**src/rtl/ncl_arb_pkg.sv**
```systemverilog
// Shared definitions for the clocked NCL arbitrating merge: dual-rail digit codes,
// controller states and whole-word classification helpers.
package ncl_arb_pkg;

  localparam logic [1:0] DIG_NULL = 2'b00;
  localparam logic [1:0] DIG_D0   = 2'b01;
  localparam logic [1:0] DIG_D1   = 2'b10;
  localparam logic [1:0] DIG_ILL  = 2'b11;

  // Helpers work on a widest-case word; only the low w digits are examined.
  localparam int MAX_W = 64;
  typedef logic [2*MAX_W-1:0] word_t;

  typedef enum logic [1:0] {
    IDLE,
    DATA,
    RELEASE
  } state_e;

  function automatic logic is_data_word(input word_t word, input int w);
    logic ok;
    ok = 1'b1;
    for (int j = 0; j < MAX_W; j++) begin
      if (j < w && !(word[2*j +: 2] == DIG_D0 || word[2*j +: 2] == DIG_D1)) ok = 1'b0;
    end
    return ok;
  endfunction

  function automatic logic is_null_word(input word_t word, input int w);
    logic ok;
    ok = 1'b1;
    for (int j = 0; j < MAX_W; j++) begin
      if (j < w && word[2*j +: 2] != DIG_NULL) ok = 1'b0;
    end
    return ok;
  endfunction

  function automatic logic has_illegal(input word_t word, input int w);
    logic bad;
    bad = 1'b0;
    for (int j = 0; j < MAX_W; j++) begin
      if (j < w && word[2*j +: 2] == DIG_ILL) bad = 1'b1;
    end
    return bad;
  endfunction

endpackage

```
**src/rtl/ncl_rr_pick.sv**
```systemverilog
// Single-cycle winner selection among eligible channels, searching upward from the
// slot after ptr (round-robin) or from index 0 (fixed priority).
module ncl_rr_pick #(
  parameter int N_CH          = 4,
  parameter int PRIORITY_MODE = 0,
  localparam int IW           = (N_CH > 1) ? $clog2(N_CH) : 1
) (
  input  logic [N_CH-1:0] elig,
  input  logic [IW-1:0]   ptr,
  output logic [N_CH-1:0] win_oh,
  output logic [IW-1:0]   win_idx,
  output logic            valid
);

  // Fixed priority is round-robin with the pointer pinned to the last slot.
  logic [IW-1:0] start;
  assign start = (PRIORITY_MODE != 0) ? IW'(N_CH - 1) : ptr;

  always_comb begin
    win_idx = '0;
    valid   = 1'b0;
    win_oh  = '0;
    for (int k = 1; k <= N_CH; k++) begin
      if (!valid && elig[(int'(start) + k) % N_CH]) begin
        valid   = 1'b1;
        win_idx = IW'((int'(start) + k) % N_CH);
      end
    end
    if (valid) win_oh[win_idx] = 1'b1;
  end

endmodule

```
**src/rtl/ncl_sync_rr_merge.sv**
```systemverilog
// Clocked N-channel merge of dual-rail four-phase channels onto one dual-rail output,
// with input synchronisers, illegal-code flagging and round-robin/fixed arbitration.
//
// state   | meaning
// IDLE    | no transfer; grant when downstream requests DATA and a channel is complete
// DATA    | winner word held on out_data; wait for downstream NULL request and winner NULL
// RELEASE | out_data returned to NULL; wait for downstream to request DATA again
module ncl_sync_rr_merge
  import ncl_arb_pkg::*;
#(
  parameter int N_CH          = 4,
  parameter int W             = 8,
  parameter int SYNC_STAGES   = 2,
  parameter int PRIORITY_MODE = 0,
  localparam int IW           = (N_CH > 1) ? $clog2(N_CH) : 1
) (
  input  logic                  clk,
  input  logic                  init,
  input  logic [N_CH*2*W-1:0]   in_data,
  output logic [N_CH-1:0]       in_comp,
  output logic [2*W-1:0]        out_data,
  input  logic                  out_comp,
  output logic [IW-1:0]         grant_id,
  output logic                  busy,
  output logic                  err_ill
);

  localparam int DW = 2 * W;

  logic [N_CH*DW-1:0] in_data_s;
  logic               out_comp_s;

  if (SYNC_STAGES == 0) begin : g_nosync
    assign in_data_s  = in_data;
    assign out_comp_s = out_comp;
  end else begin : g_sync
    logic [N_CH*DW-1:0]   dsync_q [SYNC_STAGES];
    logic [SYNC_STAGES-1:0] csync_q;

    always_ff @(posedge clk) begin
      if (init) begin
        for (int k = 0; k < SYNC_STAGES; k++) dsync_q[k] <= '0;
        csync_q <= '0;
      end else begin
        dsync_q[0] <= in_data;
        csync_q[0] <= out_comp;
        for (int k = 1; k < SYNC_STAGES; k++) begin
          dsync_q[k] <= dsync_q[k-1];
          csync_q[k] <= csync_q[k-1];
        end
      end
    end

    assign in_data_s  = dsync_q[SYNC_STAGES-1];
    assign out_comp_s = csync_q[SYNC_STAGES-1];
  end

  logic [N_CH-1:0] data_cpl, null_cpl, ill_ch;

  for (genvar i = 0; i < N_CH; i++) begin : g_cls
    word_t ext;
    always_comb begin
      ext         = '0;
      ext[DW-1:0] = in_data_s[i*DW +: DW];
    end
    assign data_cpl[i] = is_data_word(ext, W);
    assign null_cpl[i] = is_null_word(ext, W);
    assign ill_ch[i]   = has_illegal(ext, W);
  end

  state_e          state_q, state_d;
  logic [DW-1:0]   out_data_q, out_data_d;
  logic [N_CH-1:0] in_comp_q, in_comp_d;
  logic [IW-1:0]   grant_q, grant_d;
  logic [IW-1:0]   ptr_q, ptr_d;
  logic            err_q, err_d;

  logic [N_CH-1:0] pick_oh;
  logic [IW-1:0]   pick_idx;
  logic            pick_valid;

  ncl_rr_pick #(
    .N_CH          (N_CH),
    .PRIORITY_MODE (PRIORITY_MODE)
  ) u_pick (
    .elig    (data_cpl & ~in_comp_q),
    .ptr     (ptr_q),
    .win_oh  (pick_oh),
    .win_idx (pick_idx),
    .valid   (pick_valid)
  );

  always_comb begin
    state_d    = state_q;
    out_data_d = out_data_q;
    in_comp_d  = in_comp_q;
    grant_d    = grant_q;
    ptr_d      = ptr_q;
    err_d      = err_q | (|ill_ch);
    case (state_q)
      IDLE: begin
        if (!out_comp_s && pick_valid) begin
          out_data_d = in_data_s[pick_idx*DW +: DW];
          in_comp_d  = pick_oh;
          grant_d    = pick_idx;
          state_d    = DATA;
        end
      end
      DATA: begin
        // Word was captured at grant; later changes on the winner are not forwarded.
        if (out_comp_s && null_cpl[grant_q]) begin
          out_data_d = '0;
          in_comp_d  = '0;
          ptr_d      = grant_q;
          state_d    = RELEASE;
        end
      end
      RELEASE: begin
        if (!out_comp_s) state_d = IDLE;
      end
      default: state_d = IDLE;
    endcase
  end

  always_ff @(posedge clk) begin
    if (init) begin
      state_q    <= IDLE;
      out_data_q <= '0;
      in_comp_q  <= '0;
      grant_q    <= '0;
      ptr_q      <= IW'(N_CH - 1);
      err_q      <= 1'b0;
    end else begin
      state_q    <= state_d;
      out_data_q <= out_data_d;
      in_comp_q  <= in_comp_d;
      grant_q    <= grant_d;
      ptr_q      <= ptr_d;
      err_q      <= err_d;
    end
  end

  assign out_data = out_data_q;
  assign in_comp  = in_comp_q;
  assign grant_id = grant_q;
  assign busy     = (state_q != IDLE);
  assign err_ill  = err_q;

endmodule

```
**config.mk**
```make
export PLATFORM = ihp-sg13g2
export DESIGN_NAME = ncl_sync_rr_merge
export DESIGN_NICKNAME = d
export VERILOG_FILES = /design/src/rtl/ncl_arb_pkg.sv /design/src/rtl/ncl_rr_pick.sv /design/src/rtl/ncl_sync_rr_merge.sv
export SDC_FILE = /design/constraint.sdc
export NUM_CORES = 1
export LEC_CHECK = 0
export ABC_CLOCK_PERIOD_IN_PS = 7500
export BUFFER_PORTS_ARGS = -buffer_cell sg13g2_buf_4
export CORE_ASPECT_RATIO = 2
export CORE_MARGIN = 20
export CORE_UTILIZATION = 43
export CTS_CLUSTER_DIAMETER = 200
export CTS_CLUSTER_SIZE = 6
export DETAILED_ROUTE_END_ITERATION = 12
export GPL_TIMING_DRIVEN = 0
export SETUP_SLACK_MARGIN = 0.3
export SYNTH_ARGS = -nofsm -noshare
export SYNTH_HDL_FRONTEND = slang
export SYNTH_HIERARCHICAL = 1
export SYNTH_SLANG_ARGS = --single-unit
```
**constraint.sdc**
```tcl
create_clock -name clk -period 7.5 [get_ports clk]
set_clock_uncertainty 0.15 [all_clocks]
set_input_delay 0 -clock clk [delete_from_list [all_inputs] [get_ports clk]]
set_output_delay 0 -clock clk [all_outputs]
set_load 0.02 [all_outputs]
```
==> impl_metrics.csv, run 1 <==
group,metric,value,unit
synth,netlist.area_leader.share,0.656,
clocking,post-cts-setup-buffers,0,
clocking,cts_hold_buffers,91,
power_and_ir_drop,power_leakage,735,nW
global_route,grt_first_pass_wirelength,35600,um
clocking,cts.htree.levels,5,
floorplanning,rows,61,
floorplanning,n_tap_cell,0,
job,drv_cap,0,
sta,unrepaired_setup_endpoints_after_global_routing,"false",
clocking,clock_tree.buffer_depth,3,
placed_design,dp_hpwl,17900,um
worst_setup_path,critical_path.cell_chain,"a22oi_1 -> nand4_1 -> or3_1 -> nor4_1 -> buf_1 -> mux2_2 -> a22oi_1 -> o21ai_1 -> buf_2 -> buf_2 -> buf_1 -> mux4_1 -> nand2_1 -> o21ai_1",
worst_setup_path,critical_path.max_fanout,8,
cells_and_area,multi_input_area,3570,um2
worst_setup_path,cp.arrival,3060,ps
sta,max-slew-margin-rel,0.723,
clocking,tritoncts.num_buffers,49,
synth,synth.yosys.seq_area_share,0.656,
sta,fmax,337,MHz
worst_setup_path,critPathSlowestCell,"sg13g2_buf_1",
cells_and_area,drive_above_1_share,0.168,
floorplanning,die_height,274,um
synth,avgSynthCellArea,21.9,um2
clocking,cts_resized,0,
sta,finalCriticalPeriod,2960,ps
global_route,global_route.overflow_total,0,
run_status,violated_checks,"max-fanout violations",
cells_and_area,area_growth_from_synthesis_to_layout,49.5,%
routing,routed_wire_length,23700,um
synth,synthesis.area,11700,um2
routing,drcViolationCount,0,
clocking,clock_sink_count,157,
routing,antenna_violation_net_count_after_detailed_routing,0,
routing,number_of_search_and_repair_iterations_in_the_first_detailed_routing_pass,4,
placed_design,placed_cells,805,
floorplanning,initial_utilization,0.438,
worst_setup_path,worst_setup_path_end_kind,"flop",
routing,detailedRoute.firstIterationViolations,343,
global_route,antenna_found_initial,0,
worst_setup_path,criticalPathCategory,"flop to flop",
synth,synthTopCellsByArea,"sg13g2_dfrbpq_1 (66%), sg13g2_nor2b_1 (10%), sg13g2_mux4_1 (5.2%)",
worst_setup_path,critical_path.max_stage_delay,330,ps
sta,tightestPinTransition,695,ps
cells_and_area,seqCellArea,7690,um2
sta,finalCritPeriodShare,0.395,
placed_design,port-buffer-count,89,
cells_and_area,fillerInstances,1236,
power_and_ir_drop,vdd_drop_max,2550,uV
floorplanning,design.portCount,91,
synth,yosys_warns,4,
clocking,tritoncts,"done",
floorplanning,die_width,157,um
global_route,grt_pass1_vias,5137,
floorplanning,die_area,42900,um2
routing,avgRoutedWirePerCell,24.7,um
worst_hold_path,min_path_type,"primary input to flop",
floorplanning,fp.coreArea,26800,um2
routing,num_vias,5067,
worst_setup_path,cp_data_required_time,7600,ps
sta,max_slew_violation_count,0,
global_route,maximum_number_of_pins_on_one_net_before_global_route_repair,17,
worst_setup_path,worst_setup_path_start_kind,"flop",
clocking,clkSlewWorstSetupHoldPaths,30,ps
cells_and_area,nets,1026,
sta,report.final.hold_viol_count,0,
routing,route.detailed.vias_per_inst,5.28,
synth,ffs_latches_synth,157,
placed_design,globalplace.congestion,0.533,
synth,cell_type_with_the_largest_total_area_after_synthesis,"sg13g2_dfrbpq_1",
power_and_ir_drop,p_per_area,125,nW/um2
cells_and_area,n_antenna_cell,0,
sta,timing.setup.tns,0,ps
cells_and_area,post_layout_nonfiller_instances,960,
synth,synthesis.instances,536,
synth,yosysUniqueCellTypes,36,
clocking,clk-insertion-delay-late,370,ps
clocking,cts.root.buffer_cell,"sg13g2_buf_8",
sta,number_of_max_fanout_violations_in_the_final_report,1,
sta,report.final.setup_viol,0,
global_route,grt_util_all_layers,0.0760,
run_status,status,"finished with violations",
synthesized netlist by cell type:
library cell and count:
sg13g2_tiehi 1, sg13g2_or4_1 2, sg13g2_nor2b_1 135, sg13g2_mux2_2 2, sg13g2_xnor2_1 1, sg13g2_buf_8 7, sg13g2_or3_2 1, sg13g2_inv_1 28
sg13g2_a221oi_1 5, sg13g2_nand4_1 4, sg13g2_or4_2 1, sg13g2_and3_2 1, sg13g2_dfrbpq_1 157, sg13g2_buf_2 2, sg13g2_nor2b_2 1, sg13g2_nor4_2 4
sg13g2_nor2_1 25, sg13g2_or2_1 6, sg13g2_or2_2 1, sg13g2_nor2_2 2, sg13g2_nor3_2 1, sg13g2_a22oi_1 17, sg13g2_or3_1 1, sg13g2_a21o_1 3
sg13g2_nand2_1 25, sg13g2_nand3b_1 1, sg13g2_buf_1 17, sg13g2_nand3_1 1, sg13g2_and4_1 4, sg13g2_o21ai_1 32, sg13g2_nand2b_1 3, sg13g2_nor4_1 13
sg13g2_nor3_1 6, sg13g2_mux4_1 16, sg13g2_and3_1 1, sg13g2_a21oi_1 9
worst paths after layout:
path                          start                     end  slack (ps)  cells past startpoint
max reg2reg  g_sync.dsync_q[0][114]            out_data[12]        4540                     14
max          g_sync.dsync_q[0][114]            out_data[12]        4540                     14
min                     in_data[20]   g_sync.dsync_q[0][20]          20                      3
min reg2reg   g_sync.dsync_q[0][62]  g_sync.dsync_q[0][126]         100                      1
placed cells by master (no fill, tap or decap), types with 17 or more instances in the layout:
master,n
sg13g2_nor2_1,25
sg13g2_dlygate4sd3_1,103
sg13g2_inv_1,31
sg13g2_buf_8,40
sg13g2_nand2_1,25
sg13g2_o21ai_1,32
sg13g2_dfrbpq_1,157
sg13g2_a22oi_1,17
sg13g2_buf_4,89
sg13g2_buf_1,41
sg13g2_nor2b_1,135
sg13g2_tiehi,157
worst max-delay path, delay by kind of cell, from the launching register on:
family / cells / cell delay, ps
buffers and inverters: 4 / 920
AND/OR/NAND/NOR: 4 / 760
multiplexers: 2 / 470
AO/OA/AOI/OAI: 4 / 290
flip-flops: 1 / 240
report_power, final:
part	internal [mW]	switching [mW]	total [mW]
registers	1.17	0.0142	1.18
clock network	0.633	0.274	0.908
logic	0.0720	0.0379	0.110
total	1.87	0.326	2.20
registers in the layout, summed over array words and instances, names as in the netlist:
register and cells:
g_sync.csync_q 2, err_ill 1, grant_id 2, ptr_q 2
out_data 16, state_q 2, in_comp 4, g_sync.dsync_q 128
metrics by stage:
stage | setup WS [ps] | hold WS, ps | power [mW] | util | area (um2)
2_1_floorplan | 5150 | -59.9 | 1.23 | - | 12900
3_3_place_gp | 4650 | 3.96 | 1.26 | 0.528 | 14100
3_5_place_dp | 4580 | 3.55 | 1.26 | 0.535 | 14300
4_1_cts | 4550 | 0.692 | 2.20 | 0.647 | 17300
5_1_grt | 4390 | 1.74 | 2.26 | 0.654 | 17500
6_report | 4540 | 16.7 | 2.20 | 0.654 | 17500
final cells by class:
class | instances | area share
buffer | 26 | 0.0175
sequential | 157 | 0.439
inverter | 28 | 0.00870
clock inverter | 3 | 0.000932
multi-input combinational | 324 | 0.204
tie | 157 | 0.0650
clock buffer | 49 | 0.0858
timing repair buffer | 216 | 0.180
routing by layer:
| layer | track usage | vias up | wire, um |
|---|---|---|---|
| Metal4 | 0.0178 | 4 | 2280 |
| Metal2 | 0.215 | 2180 | 13500 |
| Metal5 | 0 | - | 8 |
| Metal3 | 0.0879 | 228 | 7890 |
| Metal1 | - | 2655 | - |
cells by family after synthesis:
| kind of cell | share of synthesized area |
|---|---|
| DFF | 0.656 |
| buffers and inverters | 0.0392 |
| AOI/OAI and AO/OA | 0.0569 |
| xor gates and xnor gates | 0.00124 |
| and+or+nand+nor | 0.191 |
| muxes | 0.0554 |
| other | 0.000619 |
No activity file was read; power rests on OpenSTA's default activity.
==> inputs of run 2 (changes only) <==
- ABC_AREA: unset -> 1
- ABC_CLOCK_PERIOD_IN_PS: 7500 -> 2800
- clock period: 7.5 -> 2.8 ns (I/O delays scaled with it)
==> impl_metrics.csv, run 2 <==
group,metric,value,unit
run_status,status,"finished with violations",
run_status,violated_checks,"max-fanout violations",
floorplanning,fp.coreArea,28100,um2
power_and_ir_drop,vdd_drop_max,5580,uV
cells_and_area,area_growth_from_synthesis_to_layout,50.4,%
sta,finalCriticalPeriod,2410,ps
worst_hold_path,min_path_type,"primary input to flop",
job,drv_cap,0,
clocking,clk-insertion-delay-late,360,ps
sta,max-slew-margin-rel,0.888,
worst_setup_path,critPathSlowestCell,"sg13g2_dfrbpq_1",
routing,detailedRoute.firstIterationViolations,335,
routing,number_of_search_and_repair_iterations_in_the_first_detailed_routing_pass,4,
cells_and_area,drive_above_1_share,0.213,
synth,synth_compound_gate_area_share,0.0756,
worst_setup_path,cp_data_required_time,2890,ps
placed_design,globalplace.congestion,0.508,
floorplanning,rows,62,
worst_setup_path,cp_num_cells,22,
routing,routed_wire_length,25800,um
worst_setup_path,critical_path_buf_inv_count,6,
power_and_ir_drop,p_clk_frac,0.410,
sta,report.final.setup_viol,0,
worst_setup_path,cp.arrival,2500,ps
cells_and_area,most-common-layout-cells,"sg13g2_tiehi (157), sg13g2_dfrbpq_1 (143), sg13g2_nor2b_1 (134), sg13g2_dlygate4sd3_1 (108), sg13g2_buf_4 (94)",
global_route,grt_util_all_layers,0.0789,
worst_setup_path,worst_setup_path_start_kind,"flop",
sta,unrepaired_setup_endpoints_after_global_routing,"true",
sta,max_slew_violation_count,0,
synth,synth-xor-area-share,0.00234,
power_and_ir_drop,sequentialPowerShare,0.538,
power_and_ir_drop,power_leakage,740,nW
sta,timing.setup.tns,0,ps
cells_and_area,largest_register_ffs,128,
synth,synthTopCellsByCount,"sg13g2_dfrbpq_1 (157), sg13g2_nor2b_1 (135), sg13g2_nand2_1 (76), sg13g2_o21ai_1 (61), sg13g2_a21oi_1 (41)",
routing,drcViolationCount,0,
routing,route.detailed.vias_per_inst,5.09,
routing,avgRoutedWirePerCell,22.5,um
global_route,global_route.overflow_total,0,
worst_setup_path,criticalPathCategory,"flop to flop",
synth,synth_ff_type,"sg13g2_dfrbpq_1",
worst_setup_path,critical-path-top-delay-family,"simple AND/OR/NAND/NOR gates",
synth,netlist.area_leader.share,0.619,
synth,synth_mux_area_frac,0,
worst_setup_path,critPathMostFrequentCell,"sg13g2_nand2_1",
clocking,tritoncts,"done",
cells_and_area,final_common_cell,"sg13g2_tiehi",
synth,synth_simple_gate_area_share,0.251,
floorplanning,die_width,160,um
synth,dominant_combinational_cell_family_by_area_after_synthesis,"simple AND/OR/NAND/NOR gates",
power_and_ir_drop,swShare,0.145,
synth,yosysUniqueCellTypes,30,
power_and_ir_drop,net-switching-power,851,uW
power_and_ir_drop,p_per_area,314,nW/um2
synth,yosysMostFrequentCell,"sg13g2_dfrbpq_1",
placed_design,port-buffer-count,89,
global_route,grt_pass1_vias,5748,
synth,synthesis.instances,702,
sta,fmax,416,MHz
cells_and_area,nets,1214,
synth,synth.yosys.seq_area_share,0.619,
worst_setup_path,worst_setup_path_end_kind,"flop",
sta,tightestPinTransition,280,ps
clocking,cts.htree.levels,5,
clocking,cts.root.buffer_cell,"sg13g2_buf_8",
synth,synthTopCellsByArea,"sg13g2_dfrbpq_1 (62%), sg13g2_nor2b_1 (9.9%), sg13g2_o21ai_1 (4.5%)",
cells_and_area,n_antenna_cell,0,
clocking,tritoncts.num_buffers,49,
power_and_ir_drop,pwr-share-comb,0.052,
worst_setup_path,r2r.worst_path.cells,22,
sta,report.final.hold_viol_count,0,
cells_and_area,largest-register,"g_sync.dsync_q",
synth,synthesis.area,12400,um2
cells_and_area,fillerInstances,1362,
floorplanning,die_area,44900,um2
power_and_ir_drop,internal_power,5.01,mW
routing,num_vias,5844,
routing,antenna_violation_net_count_after_detailed_routing,0,
floorplanning,design.portCount,91,
worst_setup_path,critical_path.cell_chain,"nor2_2 -> nor4_2 -> nand4_1 -> nor4_2 -> buf_2 -> inv_1 -> nand2_2 -> nand2_2 -> nor2_2 -> nor2_1 -> nand2_1 -> nand2_1 -> nand2_1 -> nand2_2 -> inv_2 -> buf_8 -> buf_1 -> buf_4 -> o21ai_1 -> o21ai_1 -> nand2_1 -> a21oi_1",
global_route,antenna_found_initial,0,
floorplanning,initial_utilization,0.442,
clocking,clkSlewWorstSetupHoldPaths,20,ps
synth,ffs_latches_synth,157,
worst_setup_path,critical_path.max_fanout,8,
global_route,grt_first_pass_wirelength,39000,um
worst_hold_path,worst_hold_path.num_cells,3,
worst_setup_path,critical_path.max_stage_delay,200,ps
synth,cell_type_with_the_largest_total_area_after_synthesis,"sg13g2_dfrbpq_1",
synth,yosys_warns,4,
global_route,maximum_number_of_pins_on_one_net_before_global_route_repair,17,
sta,number_of_max_fanout_violations_in_the_final_report,1,
sta,hold_ws,17.5,ps
clocking,clock_sink_count,157,
floorplanning,die_height,280,um
sta,finalCritPeriodShare,0.859,
placed_design,dp_hpwl,19600,um
clocking,clock_tree.buffer_depth,3,
floorplanning,n_tap_cell,0,
synth,avgSynthCellArea,17.7,um2
## run 2: final cells by class
type                    instances  area (um2)  share of cell area
inverters                      47         307              0.0164
clock buffers                  49        1500              0.0805
clock inverters                 3        16.3            0.000873
plain buffers                  36         381              0.0204
repair buffers                238        3420               0.183
multi-input cells             461        4210               0.225
flip-flops and latches        157        7720               0.413
tie cells                     157        1140              0.0609
## run 2: power by group through the flow
| stage | registers [mW] | logic, mW | clock network [mW] |
|---|---|---|---|
| floorplan | 3.16 | 0.121 | 0 |
| global placement | 3.17 | 0.195 | 0 |
| detailed placement | 3.17 | 0.205 | 0 |
| CTS | 3.15 | 0.295 | 2.44 |
| global route | 3.16 | 0.334 | 2.53 |
| finish | 3.15 | 0.305 | 2.41 |
## run 2: kinds of logic (layout without fill, tap and decap cells)
| logic type | count (synthesis) | in the layout |
|---|---|---|
| simple gates | 356 | 356 |
| flops | 157 | 157 |
| compound gates | 103 | 103 |
| buf+inv | 83 | 373 |
| xor+xnor | 2 | 2 |
| other cells | 1 | 157 |
## run 2: through the flow
stage / util / power [mW] / std cells / worst slack, ps / instance area [um2]
2_1_floorplan: - / 3.28 / 858 / 798 / 13600
3_3_place_gp: 0.528 / 3.37 / 947 / 186 / 14900
3_5_place_dp: 0.537 / 3.38 / 980 / 95.7 / 15100
4_1_cts: 0.656 / 5.89 / 1141 / 310 / 18400
5_1_grt: 0.665 / 6.02 / 1148 / 263 / 18700
6_report: 0.665 / 5.86 / 1148 / 394 / 18700
## run 2: what timing repair did
item / CTS / global route
hold buffers: 106 / 2
hold endpoints to repair: 71 / 2
resized for setup: 12 / 50
setup buffers: 3 / 5
endpoints found under the setup margin: 15 / 16
pin swaps: 4 / 20
## run 2: path summary, 6_finish.rpt
kind / from / end / slack [ps]
hold / removal: in_data[0] / g_sync.dsync_q[0][0] / 20
setup reg to reg: g_sync.dsync_q[0][64] / out_data[3] / 390
setup / recovery: g_sync.dsync_q[0][64] / out_data[3] / 390
hold reg to reg: g_sync.dsync_q[0][15] / g_sync.dsync_q[0][79] / 100
## run 2: worst min-delay path: cells and delay by family
family	cells	cell delay, ps
buf+inv	2	430
simple gates	1	60
## run 2: per-layer routing
metal,GRT usage,vias to the layer above,routed length (um)
Metal4,0.0112,0,2480
Metal3,0.0940,234,8760
Metal5,0,-,0
Metal1,-,3126,-
Metal2,0.230,2484,14600
==> inputs of run 3 (changes only) <==
- RECOVER_POWER: unset -> 25
- SYNTH_HIERARCHICAL: 1 -> unset
==> impl_metrics.csv, run 3 <==
group,metric,value,unit
global_route,grt_pass1_vias,6297,
cells_and_area,n_antenna_cell,0,
routing,avgRoutedWirePerCell,22.3,um
sta,hold_ws,23.2,ps
sta,timing.setup.tns,0,ps
sta,unrepaired_setup_endpoints_after_global_routing,"true",
cells_and_area,drive_above_1_share,0.202,
clocking,tritoncts.num_buffers,49,
clocking,cts.htree.levels,5,
routing,routed_wire_length,28100,um
run_status,status,"finished with violations",
cells_and_area,multi_input_area,5060,um2
placed_design,dpl-instance-area,16000,um2
worst_setup_path,cp.arrival,2460,ps
sta,max_slew_violation_count,0,
synth,yosysUniqueCellTypes,27,
worst_setup_path,crit_path_start,"g_sync.dsync_q[0][101]",
placed_design,port-buffer-count,89,
synth,yosysMostFrequentCell,"sg13g2_dfrbpq_1",
synth,synth_ff_type,"sg13g2_dfrbpq_1",
placed_design,pre_cts_ws,184,ps
sta,fmax,422,MHz
routing,detailedRoute.firstIterationViolations,340,
worst_hold_path,worst_hold_startpoint,"in_data[0]",
routing,metal3_wirelength,9720,um
sta,number_of_max_fanout_violations_in_the_final_report,1,
routing,route.detailed.vias_per_inst,4.93,
global_route,grt_util_all_layers,0.0819,
sta,finalCritPeriodShare,0.846,
routing,metal4_routed_wirelength,1690,um
worst_setup_path,critical_path.max_fanout,8,
sta,fin_ws,430,ps
synth,synth.yosys.seq_area_share,0.575,
cells_and_area,layout.cell_area.non_filler,19800,um2
global_route,global_route.overflow_total,0,
floorplanning,die_height,289,um
floorplanning,n_tap_cell,0,
worst_setup_path,worstSetupEndpoint,"out_data[8]",
synth,synthesis.area,13400,um2
cells_and_area,fillerInstances,1483,
synth,synthTopCellsByCount,"sg13g2_dfrbpq_1 (157), sg13g2_nor2b_1 (143), sg13g2_nand2_1 (102), sg13g2_nor2_1 (100), sg13g2_inv_1 (50)",
sta,report.final.hold_viol_count,0,
routing,num_vias,6212,
sta,tightestPinTransition,351,ps
synth,avgSynthCellArea,16.9,um2
job,drv_cap,0,
worst_setup_path,cp_data_required_time,2900,ps
floorplanning,fp.coreArea,30500,um2
global_route,grt_first_pass_wirelength,43100,um
cells_and_area,seqCellArea,7690,um2
worst_setup_path,worst_setup_path_start_kind,"flop",
clocking,tritoncts,"done",
cells_and_area,largest-register,"g_sync.dsync_q",
worst_setup_path,regToRegEndpoint,"out_data[8]",
synth,cell_type_with_the_largest_total_area_after_synthesis,"sg13g2_dfrbpq_1",
clocking,clock_tree.buffer_depth,3,
clocking,clkSlewWorstSetupHoldPaths,30,ps
synth,synthTopCellsByArea,"sg13g2_dfrbpq_1 (58%), sg13g2_nor2b_1 (9.7%), sg13g2_nand2_1 (5.5%)",
worst_setup_path,criticalPathCategory,"flop to flop",
floorplanning,rows,65,
power_and_ir_drop,vdd_drop_max,5750,uV
routing,antenna_violation_net_count_after_detailed_routing,0,
cells_and_area,nets,1325,
placed_design,globalplace.congestion,0.510,
cells_and_area,most-common-layout-cells,"sg13g2_dfrbpq_1 (157), sg13g2_tiehi (157), sg13g2_nor2b_1 (143), sg13g2_dlygate4sd3_1 (132), sg13g2_nand2_1 (102)",
placed_design,dp_hpwl,20300,um
worst_hold_path,min_path_type,"primary input to flop",
synth,synthesis.instances,792,
floorplanning,initial_utilization,0.438,
clocking,clk-insertion-delay-late,370,ps
routing,number_of_search_and_repair_iterations_in_the_first_detailed_routing_pass,4,
cells_and_area,area_growth_from_synthesis_to_layout,48.3,%
worst_setup_path,r2r.worst_path.cells,18,
worst_setup_path,r2r_setup_slack,430,ps
routing,drcViolationCount,0,
sta,max-slew-margin-rel,0.860,
global_route,antenna_found_initial,0,
synth,netlist.area_leader.share,0.575,
run_status,violated_checks,"max-fanout violations",
floorplanning,die_width,165,um
cells_and_area,utilization,0.649,
clocking,clock_sink_count,157,
power_and_ir_drop,p_per_area,302,nW/um2
worst_setup_path,regToRegStartpoint,"g_sync.dsync_q[0][101]",
global_route,maximum_number_of_pins_on_one_net_before_global_route_repair,17,
power_and_ir_drop,power_leakage,833,nW
clocking,cts.root.buffer_cell,"sg13g2_buf_8",
floorplanning,die_area,47700,um2
cells_and_area,largest_register_ffs,128,
sta,finalCriticalPeriod,2370,ps
synth,ffs_latches_synth,157,
worst_setup_path,worst_setup_path_end_kind,"flop",
synth,yosys_warns,1,
floorplanning,design.portCount,91,
sta,report.final.setup_viol,0,
routing,wirelength_metal2,16700,um
run 3: cell count changes after synthesis, sizes merged, moves of 11 or more:
cell / previous run / this run
a21oi: 41 / 24
nand2: 86 / 143
nand3: 35 / 24
nor2: 56 / 115
nor2b: 138 / 165
nor3: 13 / 44
o21ai: 61 / 6
run 3: kinds of logic (layout without fill, tap and decap cells):
kind of cell,after synthesis,after routing,synth area share
simple gates,517,517,0.346
flops,157,157,0.575
compound gates,32,32,0.0269
buf+inv,84,395,0.0502
other cells,1,157,0.000543
xor+xnor,1,1,0.00109
run 3: where the power goes:
part | internal [mW] | switching (mW) | total (mW)
combinational | 0.235 | 0.158 | 0.394
sequential | 3.13 | 0.0301 | 3.16
clock | 1.70 | 0.738 | 2.43
total | 5.06 | 0.927 | 5.99
run 3: layout make-up:
type | count | area share
multi-input cells | 550 | 0.255
repair buffers | 259 | 0.189
tie cells | 157 | 0.0575
clock inverters | 3 | 0.000823
clock buffers | 49 | 0.0758
plain buffers | 32 | 0.0194
inverters | 52 | 0.0145
flip-flops and latches | 157 | 0.388
run 3: worst min-delay path by stage:
stage / to / slack, ps / depth (start not counted)
floorplan: g_sync.csync_q[0] / -60 / 1
global placement: g_sync.dsync_q[0][45] / 4 / 2
detailed placement: g_sync.dsync_q[0][13] / 4 / 2
finish: g_sync.dsync_q[0][0] / 20 / 3
CTS: g_sync.dsync_q[0][33] / 0.02 / 3
global route: g_sync.dsync_q[0][38] / 0.1 / 3
run 3: repair_timing:
item	CTS	global route
resized for setup	4	17
setup buffers	0	5
hold endpoints to repair	65	2
hold buffers	130	2
endpoints found under the setup margin	8	12
pin swaps	0	1
run 3: per-stage QoR:
step	power [mW]	cells
2_1_floorplan	3.35	948
3_3_place_gp	3.45	1037
3_5_place_dp	3.46	1070
4_1_cts	6.02	1252
5_1_grt	6.17	1259
6_report	5.99	1259
run 3: metal layers:
metal | GRT usage | up-vias | part of all wire
Metal5 | 0 | - | 0
Metal1 | - | 3384 | -
Metal4 | 0.00517 | 0 | 0.060
Metal2 | 0.235 | 2658 | 0.59
Metal3 | 0.101 | 170 | 0.35
run 3: critical path: stages, from the launching register on:
cell and delay (ps):
sg13g2_dfrbpq_1 190, sg13g2_nand2_1 50, sg13g2_nand2_1 60, sg13g2_nor2_2 110, sg13g2_nor2b_2 180, sg13g2_nand3_1 140
sg13g2_nand2_2 80, sg13g2_nand4_1 210, sg13g2_nor2b_2 150, sg13g2_buf_8 80, sg13g2_buf_2 130, sg13g2_nand2_2 90
sg13g2_buf_8 90, sg13g2_buf_2 150, sg13g2_nor2b_2 50, sg13g2_nor2_1 140, sg13g2_nand2_2 90, sg13g2_nand2_2 40
sg13g2_a21oi_2 50
